**src/rtl/trap_sequencer.sv**
```systemverilog
// Machine-mode trap entry / MRET sequencer that owns the CSR write port while a trap is in flight.
// Optional mtval write enabled by defining TRAP_SEQ_MTVAL_EN.
module trap_sequencer #(
    parameter logic [11:0] MEPC_ADDR   = 12'h341,
    parameter logic [11:0] MCAUSE_ADDR = 12'h342,
    parameter logic [11:0] MTVAL_ADDR  = 12'h343
) (
    input  logic        clk,
    input  logic        reset,
    input  logic        XB_exc_illegal_instruction,
    input  logic        FD_exc_illegal_instruction,
    input  logic        FD_exc_instruction_misaligned,
    input  logic        FD_exc_memory_misaligned,
    input  logic        FD_exc_is_store,
    input  logic [31:0] FD_pc,
    input  logic [31:0] XB_pc,
    input  logic [31:0] FD_bad_addr,
    input  logic [31:0] FD_instr,
    input  logic        mret,
    input  logic [31:0] mtvec,
    input  logic [31:0] mepc_in,
    input  logic        ins_csr_we,
    input  logic [11:0] ins_csr_addr,
    input  logic [31:0] ins_csr_wdata,
    output logic        ins_csr_stall,
    output logic        csr_we,
    output logic [11:0] csr_addr,
    output logic [31:0] csr_wdata,
    output logic        flush,
    output logic        redirect_valid,
    output logic [31:0] redirect_pc,
    output logic        busy
);

`ifdef TRAP_SEQ_MTVAL_EN
    typedef enum logic [2:0] {
        IDLE, WR_MEPC, WR_MCAUSE, WR_MTVAL, TRAP_REDIR, MRET_REDIR
    } state_t;
`else
    typedef enum logic [2:0] {
        IDLE, WR_MEPC, WR_MCAUSE, TRAP_REDIR, MRET_REDIR
    } state_t;
`endif

    state_t      state, state_nxt;
    logic [31:0] pc_q;
    logic [3:0]  cause_q;
    logic        exc_any;
    logic [31:0] sel_pc;
    logic [3:0]  sel_cause;
`ifdef TRAP_SEQ_MTVAL_EN
    logic [31:0] tval_q;
    logic [31:0] sel_tval;
`endif

    assign exc_any = XB_exc_illegal_instruction | FD_exc_illegal_instruction |
                     FD_exc_instruction_misaligned | FD_exc_memory_misaligned;

    // Priority select of the trapping instruction's pc/cause/tval; XB is older than FD.
    always_comb begin
        // NOTE: every always_comb output gets a default first so no path leaves it unassigned (no latch).
        sel_pc    = FD_pc;
        sel_cause = 4'd0;
`ifdef TRAP_SEQ_MTVAL_EN
        sel_tval  = FD_bad_addr;
`endif
        if (XB_exc_illegal_instruction) begin
            sel_pc    = XB_pc;
            sel_cause = 4'd2;
`ifdef TRAP_SEQ_MTVAL_EN
            sel_tval  = 32'd0;
`endif
        end else if (FD_exc_illegal_instruction) begin
            sel_cause = 4'd2;
`ifdef TRAP_SEQ_MTVAL_EN
            sel_tval  = FD_instr;
`endif
        end else if (FD_exc_instruction_misaligned) begin
            sel_cause = 4'd0;
        end else if (FD_exc_memory_misaligned) begin
            sel_cause = FD_exc_is_store ? 4'd6 : 4'd4;
        end
    end

    // NOTE: sequential state uses non-blocking assignments so all registers update together at the edge.
    always_ff @(posedge clk) begin
        if (reset) begin
            state   <= IDLE;
            pc_q    <= 32'd0;
            cause_q <= 4'd0;
`ifdef TRAP_SEQ_MTVAL_EN
            tval_q  <= 32'd0;
`endif
        end else begin
            state <= state_nxt;
            if (state == IDLE && exc_any) begin
                pc_q    <= sel_pc;
                cause_q <= sel_cause;
`ifdef TRAP_SEQ_MTVAL_EN
                tval_q  <= sel_tval;
`endif
            end
        end
    end

    always_comb begin
        state_nxt      = state;
        ins_csr_stall  = 1'b1;
        csr_we         = 1'b0;
        csr_addr       = 12'd0;
        csr_wdata      = 32'd0;
        flush          = 1'b1;
        redirect_valid = 1'b0;
        redirect_pc    = 32'd0;
        busy           = 1'b1;
        unique case (state)
            IDLE: begin
                ins_csr_stall = 1'b0;
                flush         = 1'b0;
                busy          = 1'b0;
                // A write from the faulting instruction must not commit.
                csr_we        = ins_csr_we & ~exc_any;
                csr_addr      = ins_csr_addr;
                csr_wdata     = ins_csr_wdata;
                if (exc_any)   state_nxt = WR_MEPC;
                else if (mret) state_nxt = MRET_REDIR;
            end
            WR_MEPC: begin
                csr_we    = 1'b1;
                csr_addr  = MEPC_ADDR;
                csr_wdata = {pc_q[31:2], 2'b00};
                state_nxt = WR_MCAUSE;
            end
            WR_MCAUSE: begin
                csr_we    = 1'b1;
                csr_addr  = MCAUSE_ADDR;
                csr_wdata = {1'b0, 27'd0, cause_q};
`ifdef TRAP_SEQ_MTVAL_EN
                state_nxt = WR_MTVAL;
`else
                state_nxt = TRAP_REDIR;
`endif
            end
`ifdef TRAP_SEQ_MTVAL_EN
            WR_MTVAL: begin
                csr_we    = 1'b1;
                csr_addr  = MTVAL_ADDR;
                csr_wdata = tval_q;
                state_nxt = TRAP_REDIR;
            end
`endif
            TRAP_REDIR: begin
                redirect_valid = 1'b1;
                redirect_pc    = {mtvec[31:2], 2'b00};
                state_nxt      = IDLE;
            end
            MRET_REDIR: begin
                redirect_valid = 1'b1;
                redirect_pc    = {mepc_in[31:2], 2'b00};
                state_nxt      = IDLE;
            end
            default: state_nxt = IDLE;
        endcase
        // Synchronous reset also silences the outputs in the cycle it is asserted.
        if (reset) begin
            ins_csr_stall  = 1'b0;
            csr_we         = 1'b0;
            flush          = 1'b0;
            redirect_valid = 1'b0;
            redirect_pc    = 32'd0;
            busy           = 1'b0;
        end
    end

endmodule

```
**config.mk**
```make
export PLATFORM = asap7
export DESIGN_NAME = trap_sequencer
export DESIGN_NICKNAME = d
export VERILOG_FILES = /design/src/rtl/trap_sequencer.sv
export SDC_FILE = /design/constraint.sdc
export NUM_CORES = 1
export LEC_CHECK = 0
export BUFFER_PORTS_ARGS = -buffer_cell BUFx4_ASAP7_75t_R
export CORE_MARGIN = 1
export CORE_UTILIZATION = 40
export CORNER = BC
export DETAILED_ROUTE_END_ITERATION = 12
export PLACE_DENSITY = 0.92
export REMOVE_ABC_BUFFERS = 1
export SETUP_SLACK_MARGIN = 10.0
export SLEW_MARGIN = 20
export SYNTH_ARGS = -nofsm -noshare
export SYNTH_HDL_FRONTEND = slang
export SYNTH_SLANG_ARGS = --single-unit
```
**constraint.sdc**
```tcl
# times in ps, capacitances in fF
create_clock -name clk -period 175 [get_ports clk]
set_clock_uncertainty 10 [all_clocks]
set_input_delay 26.25 -clock clk [delete_from_list [all_inputs] [get_ports clk]]
set_output_delay 26.25 -clock clk [all_outputs]
set_load 1 [all_outputs]
```
==> results of run 1 <==
[area by class of cell]
cell class / instances / area (um^2) / share of cell area, %
tie: 2 / 0.0875 / 0.108
inverter: 40 / 1.82 / 2.26
sequential: 35 / 10.2 / 12.7
timing repair buffer: 309 / 35.6 / 44.1
multi-input combinational: 285 / 29.4 / 36.5
tap: 78 / 2.27 / 2.82
clock buffer: 8 / 1.25 / 1.55
[stage by stage]
stage               power [uW]  area, um^2  setup TNS (ps)
floorplan                  702        40.7          -16676
global placement          1040        73.0            -556
detailed placement        1050        73.0            -663
CTS                       1410        78.4           -3958
global route              1490        80.7           -5119
finish                    1450        80.7           -4575
[placed cells by master (no fill, tap or decap), drive strengths merged, types with 2 or more instances in the layout]
master,n
AND2,40
AND3,6
AND4,60
AO21,67
AO32,29
AOI21,2
BUF,317
DFFHQN,35
INV,40
NAND2,5
NOR2,2
OA21,32
OA211,32
OR2,2
OR3,2
OR4,2
TIELO,2
[worst min-delay path, delay by kind of cell]
kind | cells | cell delay, ps
buf+inv | 2 | 31
compound gates | 1 | 8
[worst paths after layout]
kind / from / endpoint / depth (start not counted)
setup / recovery: state[1] / csr_wdata[4] / 5
hold / removal: reset / cause_q[2] / 3
setup reg to reg: state[1] / pc_q[13] / 7
hold reg to reg: cause_q[2] / cause_q[2] / 1
[what timing repair did]
action,CTS,global route
gates cloned,4,2
pin swaps,16,20
setup buffers,4,7
endpoints found under the setup margin,105,111
hold endpoints to repair,2,0
hold buffers,2,0
resized for setup,129,52
[metal layers]
metal | wire (um) | up-vias | part of all wire (%)
M7 | 0 | - | 0
M6 | 0 | 0 | 0
M5 | 94 | 0 | 5.5
M4 | 254 | 105 | 15
M3 | 769 | 469 | 45
M2 | 581 | 2717 | 34
M1 | - | 2065 | -
[synthesized netlist by cell type]
| library cell | count | area, um^2 |
|---|---|---|
| AO31x2_ASAP7_75t_R | 1 | 0.233 |
| NOR2x1_ASAP7_75t_R | 2 | 0.175 |
| AND4x1_ASAP7_75t_R | 60 | 6.12 |
| OR2x2_ASAP7_75t_R | 2 | 0.175 |
| AND2x2_ASAP7_75t_R | 40 | 3.50 |
| DFFHQNx1_ASAP7_75t_R | 35 | 10.2 |
| BUFx4f_ASAP7_75t_R | 1 | 0.117 |
| BUFx6f_ASAP7_75t_R | 8 | 1.17 |
| AO32x1_ASAP7_75t_R | 29 | 3.38 |
| AO21x1_ASAP7_75t_R | 67 | 5.86 |
| TIELOx1_ASAP7_75t_R | 1 | 0.0437 |
| OA211x2_ASAP7_75t_R | 32 | 3.73 |
| NAND2x1_ASAP7_75t_R | 4 | 0.350 |
| OR3x1_ASAP7_75t_R | 2 | 0.175 |
| AOI21x1_ASAP7_75t_R | 2 | 0.233 |
| AND3x4_ASAP7_75t_R | 1 | 0.204 |
| AOI221x1_ASAP7_75t_R | 1 | 0.204 |
| BUFx3_ASAP7_75t_R | 4 | 0.350 |
| AND5x1_ASAP7_75t_R | 1 | 0.117 |
| XOR2x2_ASAP7_75t_R | 1 | 0.160 |
| OA21x2_ASAP7_75t_R | 32 | 3.27 |
| OR4x1_ASAP7_75t_R | 2 | 0.204 |
| AND3x1_ASAP7_75t_R | 5 | 0.437 |
| NAND2x2_ASAP7_75t_R | 1 | 0.146 |
| BUFx2_ASAP7_75t_R | 47 | 3.43 |
| INVx1_ASAP7_75t_R | 40 | 1.75 |
[sequential cells by signal (all words and copies together) (netlist names)]
register,cells
pc_q,30
state,3
cause_q,2
[power by group]
part / switching (uW) / internal [uW] / total [uW]
clock: 109 / 190 / 299
sequential: 15.7 / 358 / 374
combinational: 281 / 494 / 776
total: 406 / 1040 / 1450
[cell families (layout without fill, tap and decap cells)]
| kind of cell | count (synthesis) | in the layout |
|---|---|---|
| flops | 35 | 35 |
| other cells | 1 | 2 |
| xor+xnor | 1 | 1 |
| buf+inv | 100 | 357 |
| compound gates | 164 | 164 |
| simple gates | 120 | 120 |
==> results, run 1 <==
- The floorplan row count is 39.
- The total number of vias is about 5,400.
- The highest net fanout along the worst path is 10.
- At the end of routability-driven placement, the weighted congestion stood at roughly 0.55.
- The checks that failed: negative setup slack.
- Across every metal layer, demand over resource in global routing totals between 10 and 15%.
- The sum of overflow across all layers after global routing is 0.
- The synthesized-area fraction occupied by and/or/nand/nor cells is about 25%.
- Power spread over the standard cell area amounts to about 18,000 nW/um^2.
- The later pin in the worst-skew pair is clocked with a latency of about 41 ps.
- Counting the fill cells in the layout gives 528.
- Subtracting the final worst setup slack from the clock period gives between 200 and 250 ps.
- The clock buffer count from CTS is 5.
- The combined area of all synthesized cells is between 40 and 50 um^2.
- In this run the remaining antenna-violating nets after routing total 0.
- The total wire length after detailed routing is roughly 1.7 mm.
- The area growth from synthesis to layout is 76.5%.
- For this run, global-route usage on M3 was measured as roughly a quarter.
- In the global route stage, M4 resource usage came out at 6.21%.
- Clock-pin slew was measured on the worst setup and hold paths at ~16 ps.
- The worst setup path is captured at a primary output.
- After Yosys synthesis, XOR and XNOR cells account for less than 1% of the synthesized area.
- The width of the die is 12.7 um.
- At the placement stage, the worst setup path has a slack of -10.8 ps.
- The HPWL after detailed placement is about 1.3 mm.
- The fraction of the mapped netlist area in adder cells is 0%.
- Excluding fillers, the count of instances in the completed layout stands at 757.
- 0 antenna diodes ended up in the layout.
- Summing the areas of all compound-gate instances in the mapped netlist gives a little under two fifths of the synthesized area.
- The clock passes through at most 2 buffers.
- The number of clock sinks is 35.
- The average cell area after synthesis is approximately 0.11 um^2.
- The nature of the critical path startpoint is a register.
- The peak per-stage delay on the critical path is around 53 ps.
- The total number of yosys warnings is 1.
- The type of the worst setup path is register to primary output.
- In the routed layout, each cell is associated on average with a via count of between 7 and 8.
- M2 is the most crowded layer.
- The number of setup violations in the final report is 110.
- At the pin with the least slew margin, the transition time is 55.8 ps.
- After floorplanning, the core was sized to cover approximately 110 um^2.
- Dividing the detail-routed wire length by the instance count gives 2.24 um.
- CTS placed an instance of BUFx4_ASAP7_75t_R at the clock tree root.
- The number of top-level design ports is about 330.
- The number of hold violations in the final report is 0.
- The first global-routing pass estimated approximately 2.6 mm of wire.
- The number of different library cells in the post-synthesis netlist is 26.
- The worst-case headroom to the max-slew limit is 82.6%.
- The final max-slew violation count came to 0.
- Sequential elements use between 20% and 30% of the synthesized area.
- The final layout contains between 900 and 1,000 nets.
- Setup repair after global routing could not meet its margin everywhere.
- The number of cells in the design after placement is between 700 and 800.
- The floorplan step set the die height to about 13 um.
- The share of the clock period used by the worst path after layout is 131%.
- The cell family contributing the most delay on the critical path is flip-flops.
- TritonCTS built the clock tree.
- The H-tree generated during clock tree synthesis spans 2 levels.
- Synthesis inferred 35 register bits.
- The standby leakage power is ~0.060 uW.
- The setup check on the worst reg-to-reg path leaves a slack of -25 ps.
- The maximum operating frequency is between 4 and 5 GHz.
- The DRC violation total after the first TritonRoute iteration is 111.
- The worst path buffer plus inverter count is 3.
- After technology mapping, the gate count stands at roughly 420.
- The signal on the critical path passes through BUFx3 -> AND3x4 -> BUFx6f -> AO32x1 -> BUFx4f.
- The count of buffers from port buffering is roughly 250.
- On the critical path, the stage with the largest delay is an instance of DFFHQNx2_ASAP7_75t_R.
- The tightest hold margin is ~3.2 ps.
- The total iterations of the first detailed-routing run is 3.
- Global routing used 25.2% of the available M2 tracks.
- The min-delay analysis places its worst path in the category input port to register.
- The maximum number of pins on one net before global-route repair is 36.
- The flow ran to the end, but the final reports show violations.
- Max-cap violations in this run came to 0.
- The count of unresolved DRC violations after routing is 0.
- The die covers 161 um^2.
- After layout, the worst setup slack is -54.9 ps.
- The share of layout cells above drive strength 1 is ~64%.
- The final core utilization is roughly 72%.
- STA puts the critical path data required time at ~140 ps.
- STA puts the critical path data arrival time at slightly below 200 ps.
- The number of global-route vias before repair is 5,232.
- The initial cell density of the core is approximately 41%.
- The worst-case IR drop observed on VDD is slightly below 8 mV.
- After synthesis, the largest family of logic cells by area is compound AO/OA/AOI/OAI gates.
(Power assumes the default switching activity.)
==> run 2, diff against run 1 <==
--- a/config.mk
+++ b/config.mk
@@ -10,7 +10,7 @@
 export CORE_UTILIZATION = 40
 export CORNER = BC
 export DETAILED_ROUTE_END_ITERATION = 12
-export PLACE_DENSITY = 0.92
+export PLACE_DENSITY = 0.83
 export REMOVE_ABC_BUFFERS = 1
 export SETUP_SLACK_MARGIN = 10.0
 export SLEW_MARGIN = 20
==> results, run 2 (synthesized netlist as in run 1, its figures left out) <==
- The top cell types in the final layout, fill and taps aside, are 213 x BUFx4_ASAP7_75t_R, 67 x AO21x1_ASAP7_75t_R, 60 x AND4x1_ASAP7_75t_R.
- The HPWL after detailed placement is 1.26 mm (-1.9%).
- The type of the tightest min-delay check is input port to register.
- The count of buffers from port buffering was 251 (unchanged).
- The clock slew seen by the registers of the worst setup and hold paths is 16 ps (about the same).
- The standby leakage power is 0.0572 uW (-5.2%).
- The transition time at the pin with the least slew margin is 52.1 ps (-3.65 ps).
- The final reports fail on negative setup slack.
- The number of clock sinks is 35 (unchanged).
- The worst hold path begins at reset.
- The sequential share of power is 27.2% (+1.4 points).
- The worst setup margin is -52.2 ps (+2.64 ps).
- The shortest period the worst path allows is 227 ps (-2.64 ps).
- The number of cells in the design after placement came to 734 (+0.41%).
- The most common library cell in the layout ignoring fill and taps is BUFx4_ASAP7_75t_R.
- The total power density per cell area was 17,300 nW/um^2 (-3.4%).
- The signed area change from the synthesized netlist to the final layout is 73.2%.
- The run finished, with violations left.
- The peak per-stage delay on the critical path is 52 ps (about the same).
- The height of the die came to 12.7 um (unchanged).
- The internal portion of total power came to 976 uW (-6.4%).
- The highest net fanout along the worst path is 32 (+22).
- The worst register-to-register path ends at pc_q[15].
- The total iterations of the first detailed-routing run is 4 (+1).
- The floorplan row count came to 39 (unchanged).
- The worst-case headroom to the max-slew limit is 83.7% (+1.1 points).
- The via density per instance is 6.98 (-1.4%).
- The hold-critical path depth is 3 (unchanged).
- The number of setup violations in the final report came to 110 (unchanged).
- The number of hold violations in the final report was 0 (unchanged).
- The required arrival time at the worst endpoint is 139 ps (about the same).
- The number of antenna cells inserted is 0 (unchanged).
- The worst reg-to-reg path cell count is 7 (unchanged).
- The total wire length after detailed routing is 1.67 mm (-1.9%).
- Walking the worst path, the cells encountered are BUFx3 -> BUFx12f -> AND4x1 -> OA21x2 -> BUFx4.
- The fill cell instance count of the final layout came to 573 (+8.5%).
- The maximum number of pins on one net before global-route repair is 35 (-2.8%).
- TritonCTS built the clock tree.
- The level count of the clock H-tree is 2 (unchanged).
- The maximum count of clock buffers along a single path came to 2 (unchanged).
- The reg-to-reg startpoint is state[0].
- The DRC violation total after the first TritonRoute iteration was 95 (-14%).
- The placed instance area is 73.5 um^2 (+0.68%).
- The proportion of power drawn by the clock network is 16.2% (-4.4 points).
- The area of the die is 161 um^2 (unchanged).
- The number of global-route vias before repair came to 5,058 (-3.3%).
- The worst IR drop on VDD came to 5.41 mV (-31%).
- The total global-route track usage came to 11.9% (-0.31 points).
- The average detailed-routed wire length per instance is 2.19 um (-2.6%).
- The number of flip-flops under the largest register name is 30 (unchanged).
- Setup repair after global routing could not meet its margin everywhere.
- The post-layout net count is 929 (+0.65%).
- The sum of overflow across all layers after global routing came to 0 (unchanged).
- The clock latency on the worst-skew pair is 41 ps (about the same).
- The path with the worst hold slack has its endpoint at cause_q[2].
- The number of top-level design ports is 326 (unchanged).
- The first-pass GRT wire length is 2.52 mm (-3.0%).
- The total number of vias was 5,316 (-0.75%).
- Ranked by flip-flop count, first place goes to pc_q.
- The slack of the worst reg-to-reg path is -22 ps (+3 ps).
- The type of the worst setup path is register to primary output.
- The proportion of total power due to net switching was 28.9% (+0.91 points).
- The clock buffer count from CTS is 5 (unchanged).
- STA classifies the critical path endpoint as a primary output.
- The share of layout cells above drive strength 1 came to 64.6% (+0.41 points).
- The core box area came to 112 um^2 (unchanged).
- The total of max-cap violations is 0 (unchanged).
- The root buffer cell chosen for the clock tree is BUFx4_ASAP7_75t_R.
- The power share of the combinational group came to 56.6% (+3.0 points).
- The nature of the critical path startpoint is a register.
- The share of the clock period used by the worst path after layout is 130% (-1.5 points).
- The data arrival time of the critical path is 191 ps (-3 ps).
- The largest registers in the layout are pc_q x30, state x3, cause_q x2.
- The number of nets with antenna violations after routing is 0 (unchanged).
- The largest individual stage delay along the critical path comes from the cell DFFHQNx2_ASAP7_75t_R.
- The placer congestion estimate is 0.553 (+0.42%).
- The initial cell density of the core is 40.8% (unchanged).
- The worst slack after detailed placement is -13.4 ps (-2.52 ps).
- The total net switching power is 397 uW (-2.1%).
- The final max-slew violation count was 0 (unchanged).
- The final design area excluding fillers came to 79.2 um^2 (-1.9%).
- The width of the die is 12.7 um (unchanged).
- The final non-filler cell total is 762 (+0.66%).
- The maximum operating frequency was 4.40 GHz (+1.2%).
- The count of unresolved DRC violations after routing came to 0 (unchanged).
- The tightest hold margin is 1.87 ps (-1.29 ps).
==> run 2: cell types whose count changed in the layout (fill, tap and decap cells not counted), sizes merged <==
cell | before | now
BUF | 317 | 322
==> run 2: how the worst max path moves through the flow <==
stage / depth (start not counted) / endpoint / from / slack, ps
global route: 5 / redirect_pc[26] / state[0] / -58
CTS: 5 / csr_addr[4] / state[0] / -52
finish: 5 / redirect_pc[22] / state[0] / -52
detailed placement: 5 / redirect_pc[19] / state[0] / -13
floorplan: 3 / csr_we / state[2] / -182
global placement: 5 / redirect_pc[19] / state[0] / -11
==> run 2: metal layers <==
metal  routed length, um  part of all wire [%]  GRT usage (%)  up-vias
M1                     -                     -              -     2076
M2                   576                    35           26.3     2677
M3                   755                    45           22.5      467
M4                   255                    15           5.96       96
M5                    78                   4.7           3.30        0
M6                     0                     0              0        0
M7                     0                     0              0        -
==> run 2: what timing repair did <==
action,4_1_cts,5_1_grt
endpoints found under the hold margin,2,0
setup buffers,10,4
cloned,3,3
endpoints found under the setup margin,110,111
hold buffers,2,0
pin swaps,12,12
gates resized for setup,75,41
==> run 2: critical path: cells and delay by family (launching register included) <==
family,cells,cell delay (ps)
AOI/OAI and AO/OA,1,16
buffers and inverters,3,54
DFF,1,52
and+or+nand+nor,1,24
==> run 2: area by class of cell <==
| type | count | area (um^2) | share of cell area, % |
|---|---|---|---|
| well taps | 78 | 2.27 | 2.87 |
| inverters | 40 | 1.82 | 2.30 |
| flip-flops and latches | 35 | 10.2 | 12.9 |
| tie cells | 2 | 0.0875 | 0.110 |
| clock buffers | 7 | 0.860 | 1.09 |
| multi-input cells | 285 | 29.4 | 37.2 |
| repair buffers | 315 | 34.5 | 43.5 |
==> run 2: stage by stage <==
| stage | total power (uW) | setup TNS (ps) | utilization, % |
|---|---|---|---|
| 2_1_floorplan | 702 | -16676 | - |
| 3_3_place_gp | 1050 | -780 | 65.7 |
| 3_5_place_dp | 1060 | -885 | 65.7 |
| 4_1_cts | 1340 | -4013 | 69.4 |
| 5_1_grt | 1410 | -4928 | 70.7 |
| 6_report | 1370 | -4422 | 70.7 |
==> run 2: power by group through the flow <==
stage / registers [uW] / clock network, uW / logic, uW
floorplan: 396 / 0 / 306
global placement: 382 / 0 / 671
detailed placement: 382 / 0 / 676
CTS: 373 / 225 / 743
global route: 375 / 232 / 805
finish: 373 / 223 / 777
==> run 3, diff against run 2 <==
--- a/config.mk
+++ b/config.mk
@@ -6,12 +6,12 @@
 export NUM_CORES = 1
 export LEC_CHECK = 0
 export BUFFER_PORTS_ARGS = -buffer_cell BUFx4_ASAP7_75t_R
+export CORE_ASPECT_RATIO = 2
 export CORE_MARGIN = 1
 export CORE_UTILIZATION = 40
 export CORNER = BC
 export DETAILED_ROUTE_END_ITERATION = 12
 export PLACE_DENSITY = 0.83
-export REMOVE_ABC_BUFFERS = 1
 export SETUP_SLACK_MARGIN = 10.0
 export SLEW_MARGIN = 20
 export SYNTH_ARGS = -nofsm -noshare
==> constraint.sdc (replaced) <==
# times in ps, capacitances in fF
create_clock -name clk -period 290 [get_ports clk]
set_clock_uncertainty 10 [all_clocks]
set_input_delay 43.5 -clock clk [delete_from_list [all_inputs] [get_ports clk]]
set_output_delay 43.5 -clock clk [all_outputs]
set_load 1 [all_outputs]
==> results, run 3 (synthesized netlist as in run 1, its figures left out) <==
- The flow ran to the end, and the final reports show no timing, DRC or antenna violations.
- The worst setup path is captured at a primary output.
- The DRC violation total after the first TritonRoute iteration is 116 (+22%).
- The CTS tree is done.
- The fill cell instance count of the final layout is 623 (+8.7%).
- In the final layout, the registers with the most flip-flops are pc_q x30, state x3, cause_q x2.
- The total wire length after detailed routing came to 1.61 mm (-3.5%).
- The clock latency on the worst-skew pair came to 40 ps (about the same).
- The sum of overflow across all layers after global routing is 0 (unchanged).
- The data arrival time of the critical path is 220 ps (+29 ps).
- The power share of the combinational group is 51.5% (-5.1 points).
- The type of the worst setup path is register to primary output.
- The height of the die is 17.1 um (+35%).
- The number of hold violations in the final report is 0 (unchanged).
- The clock tree root buffer cell is BUFx4_ASAP7_75t_R.
- The floorplan row count is 55 (+41%).
- The worst path buffer plus inverter count came to 2 (-1).
- The standby leakage power is 0.0479 uW (-16%).
- The number of cells in the design after placement is 740 (+0.82%).
- The HPWL after detailed placement is 1.28 mm (+1.6%).
- The first-pass GRT wire length was 2.44 mm (-3.1%).
- The maximum number of pins on one net before global-route repair is 49 (+40%).
- The standard cell with the maximum stage delay on the critical path is DFFHQNx1_ASAP7_75t_R.
- The number of nets with antenna violations after routing is 0 (unchanged).
- In the layout the commonest cells are 256 x BUFx4_ASAP7_75t_R, 67 x AO21x1_ASAP7_75t_R, 60 x AND4x1_ASAP7_75t_R.
- The shortest period the worst path allows is around 270 ps.
- The count of unresolved DRC violations after routing is 0 (unchanged).
- The maximum count of clock buffers along a single path is 2 (unchanged).
- The total global-route track usage is 11.4% (-0.46 points).
- The tightest min-delay check is of the input port to register type.
- The total net switching power is 216 uW (-46%).
- The number of clock sinks is 35 (unchanged).
- The number of global-route vias before repair is 4,940 (-2.3%).
- The nature of the critical path startpoint is a register.
- The width of the die is 9.56 um (-25%).
- In this run the most critical hold path is launched from reset.
- The level count of the clock H-tree is 2 (unchanged).
- The final non-filler cell total is 749 (-1.7%).
- The most common library cell in the layout ignoring fill and taps is BUFx4_ASAP7_75t_R.
- The clock buffer count from CTS is 5 (unchanged).
- The highest net fanout along the worst path is 48 (+50%).
- The signal on the critical path passes through BUFx4f -> AND4x1 -> OA21x2 -> BUFx4.
- The required arrival time at the worst endpoint came to 237 ps (+98 ps).
- The final core utilization was 64.7% (-6.0 points).
- The share of layout cells above drive strength 1 came to 60.7% (-3.9 points).
- The transition time at the pin with the least slew margin is 85.9 ps (+33.8 ps).
- The total power density per cell area is 10,300 nW/um^2 (-41%).
- The count of buffers from port buffering is 251 (unchanged).
- The largest register by flop count is pc_q.
- The number of top-level design ports is 326 (unchanged).
- The area growth from synthesis to layout is 57.8%.
- The worst path uses between 90% and 100% of the clock period.
- The worst-case headroom to the max-slew limit was 73.2% (-11 points).
- The total iterations of the first detailed-routing run came to 3 (-1).
- The number of flip-flops under the largest register name is 30 (unchanged).
- The worst IR drop on VDD came to 3.07 mV (-43%).
- The placer congestion estimate is 0.573 (+3.5%).
- The reg-to-reg startpoint is state[1].
- The tightest hold margin is 7.37 ps (+5.50 ps).
- The top cell family by delay on the critical path is flip-flops.
- Setup repair after global routing left no endpoint under its margin.
- The internal portion of total power is 524 uW (-46%).
- The total of max-cap violations was 0 (unchanged).
- The number of setup violations in the final report is 0 (-100%).
- The total number of vias is 5,000 (-5.9%).
- The sum of negative setup slack came to 0 ps (+4422 ps).
- Tracing the worst setup path back leads to its startpoint at state[2].
- The area of the die is 164 um^2 (+1.6%).
- The proportion of power drawn by the clock network is 18.2% (+2.0 points).
- The post-layout net count came to 883 (-5.0%).
- The via density per instance is 6.68 (-4.3%).
- The final max-slew violation count is 0 (unchanged).
- The sequential share of power is 30.4% (+3.2 points).
- Derived from the worst setup path, the maximum achievable clock frequency is roughly 3.7 GHz.
- The initial cell density of the core was 41.0% (+0.20 points).
- The core box area is 111 um^2 (-0.49%).
- The average detailed-routed wire length per instance is 2.15 um (-1.8%).
- The number of antenna cells inserted is 0 (unchanged).
- The proportion of total power due to net switching is 29.2% (+0.25 points).
- The peak per-stage delay on the critical path was 62 ps (+10 ps).
- The clock slew seen by the registers of the worst setup and hold paths is 16 ps (about the same).
==> run 3: per-stage QoR <==
step / power [uW] / instance area, um^2 / setup slack (ps)
floorplan: 455 / 45.8 / 95.7
global placement: 605 / 71.1 / 53.9
detailed placement: 609 / 71.1 / 51.8
CTS: 740 / 72.0 / 12.5
global route: 762 / 72.2 / 10.6
finish: 740 / 72.2 / 16.3
==> run 3: path summary, 6_finish.rpt <==
check / cells past startpoint / to / slack [ps]
worst max-delay path: 4 / redirect_pc[27] / 16
worst max register to register: 4 / pc_q[7] / 70
worst min-delay path: 2 / cause_q[2] / 7
worst min register to register: 1 / cause_q[2] / 29
==> run 3: power by group through the flow <==
stage / logic [uW] / registers, uW / clock network (uW)
finish: 381 / 225 / 135
global route: 395 / 226 / 141
CTS: 380 / 225 / 135
detailed placement: 378 / 231 / 0
global placement: 375 / 230 / 0
floorplan: 226 / 229 / 0
==> run 3: timing repair <==
action / in CTS / in global routing
setup endpoints to repair: 0 / 38
gates resized for setup: 0 / 4
hold buffers: 0 / 0
setup buffers: 0 / 0
==> run 3: cell type report <==
cell class,instances,area (um^2),area share [%]
Multi-Input combinational cell,286,28.8,39.9
Timing Repair Buffer,268,27.2,37.7
Sequential cell,35,10.2,14.2
Tap cell,110,3.21,4.45
Inverter,40,1.75,2.42
Clock buffer,8,0.889,1.23
Tie cell,2,0.0875,0.121
==> run 3: metal layers <==
layer	global-route usage [%]	vias to the layer above	routed length [um]
M2	21.7	2487	519
M6	0	0	0
M1	-	1987	-
M5	5.91	0	118
M3	22.9	398	751
M7	0	-	0
M4	5.31	128	219
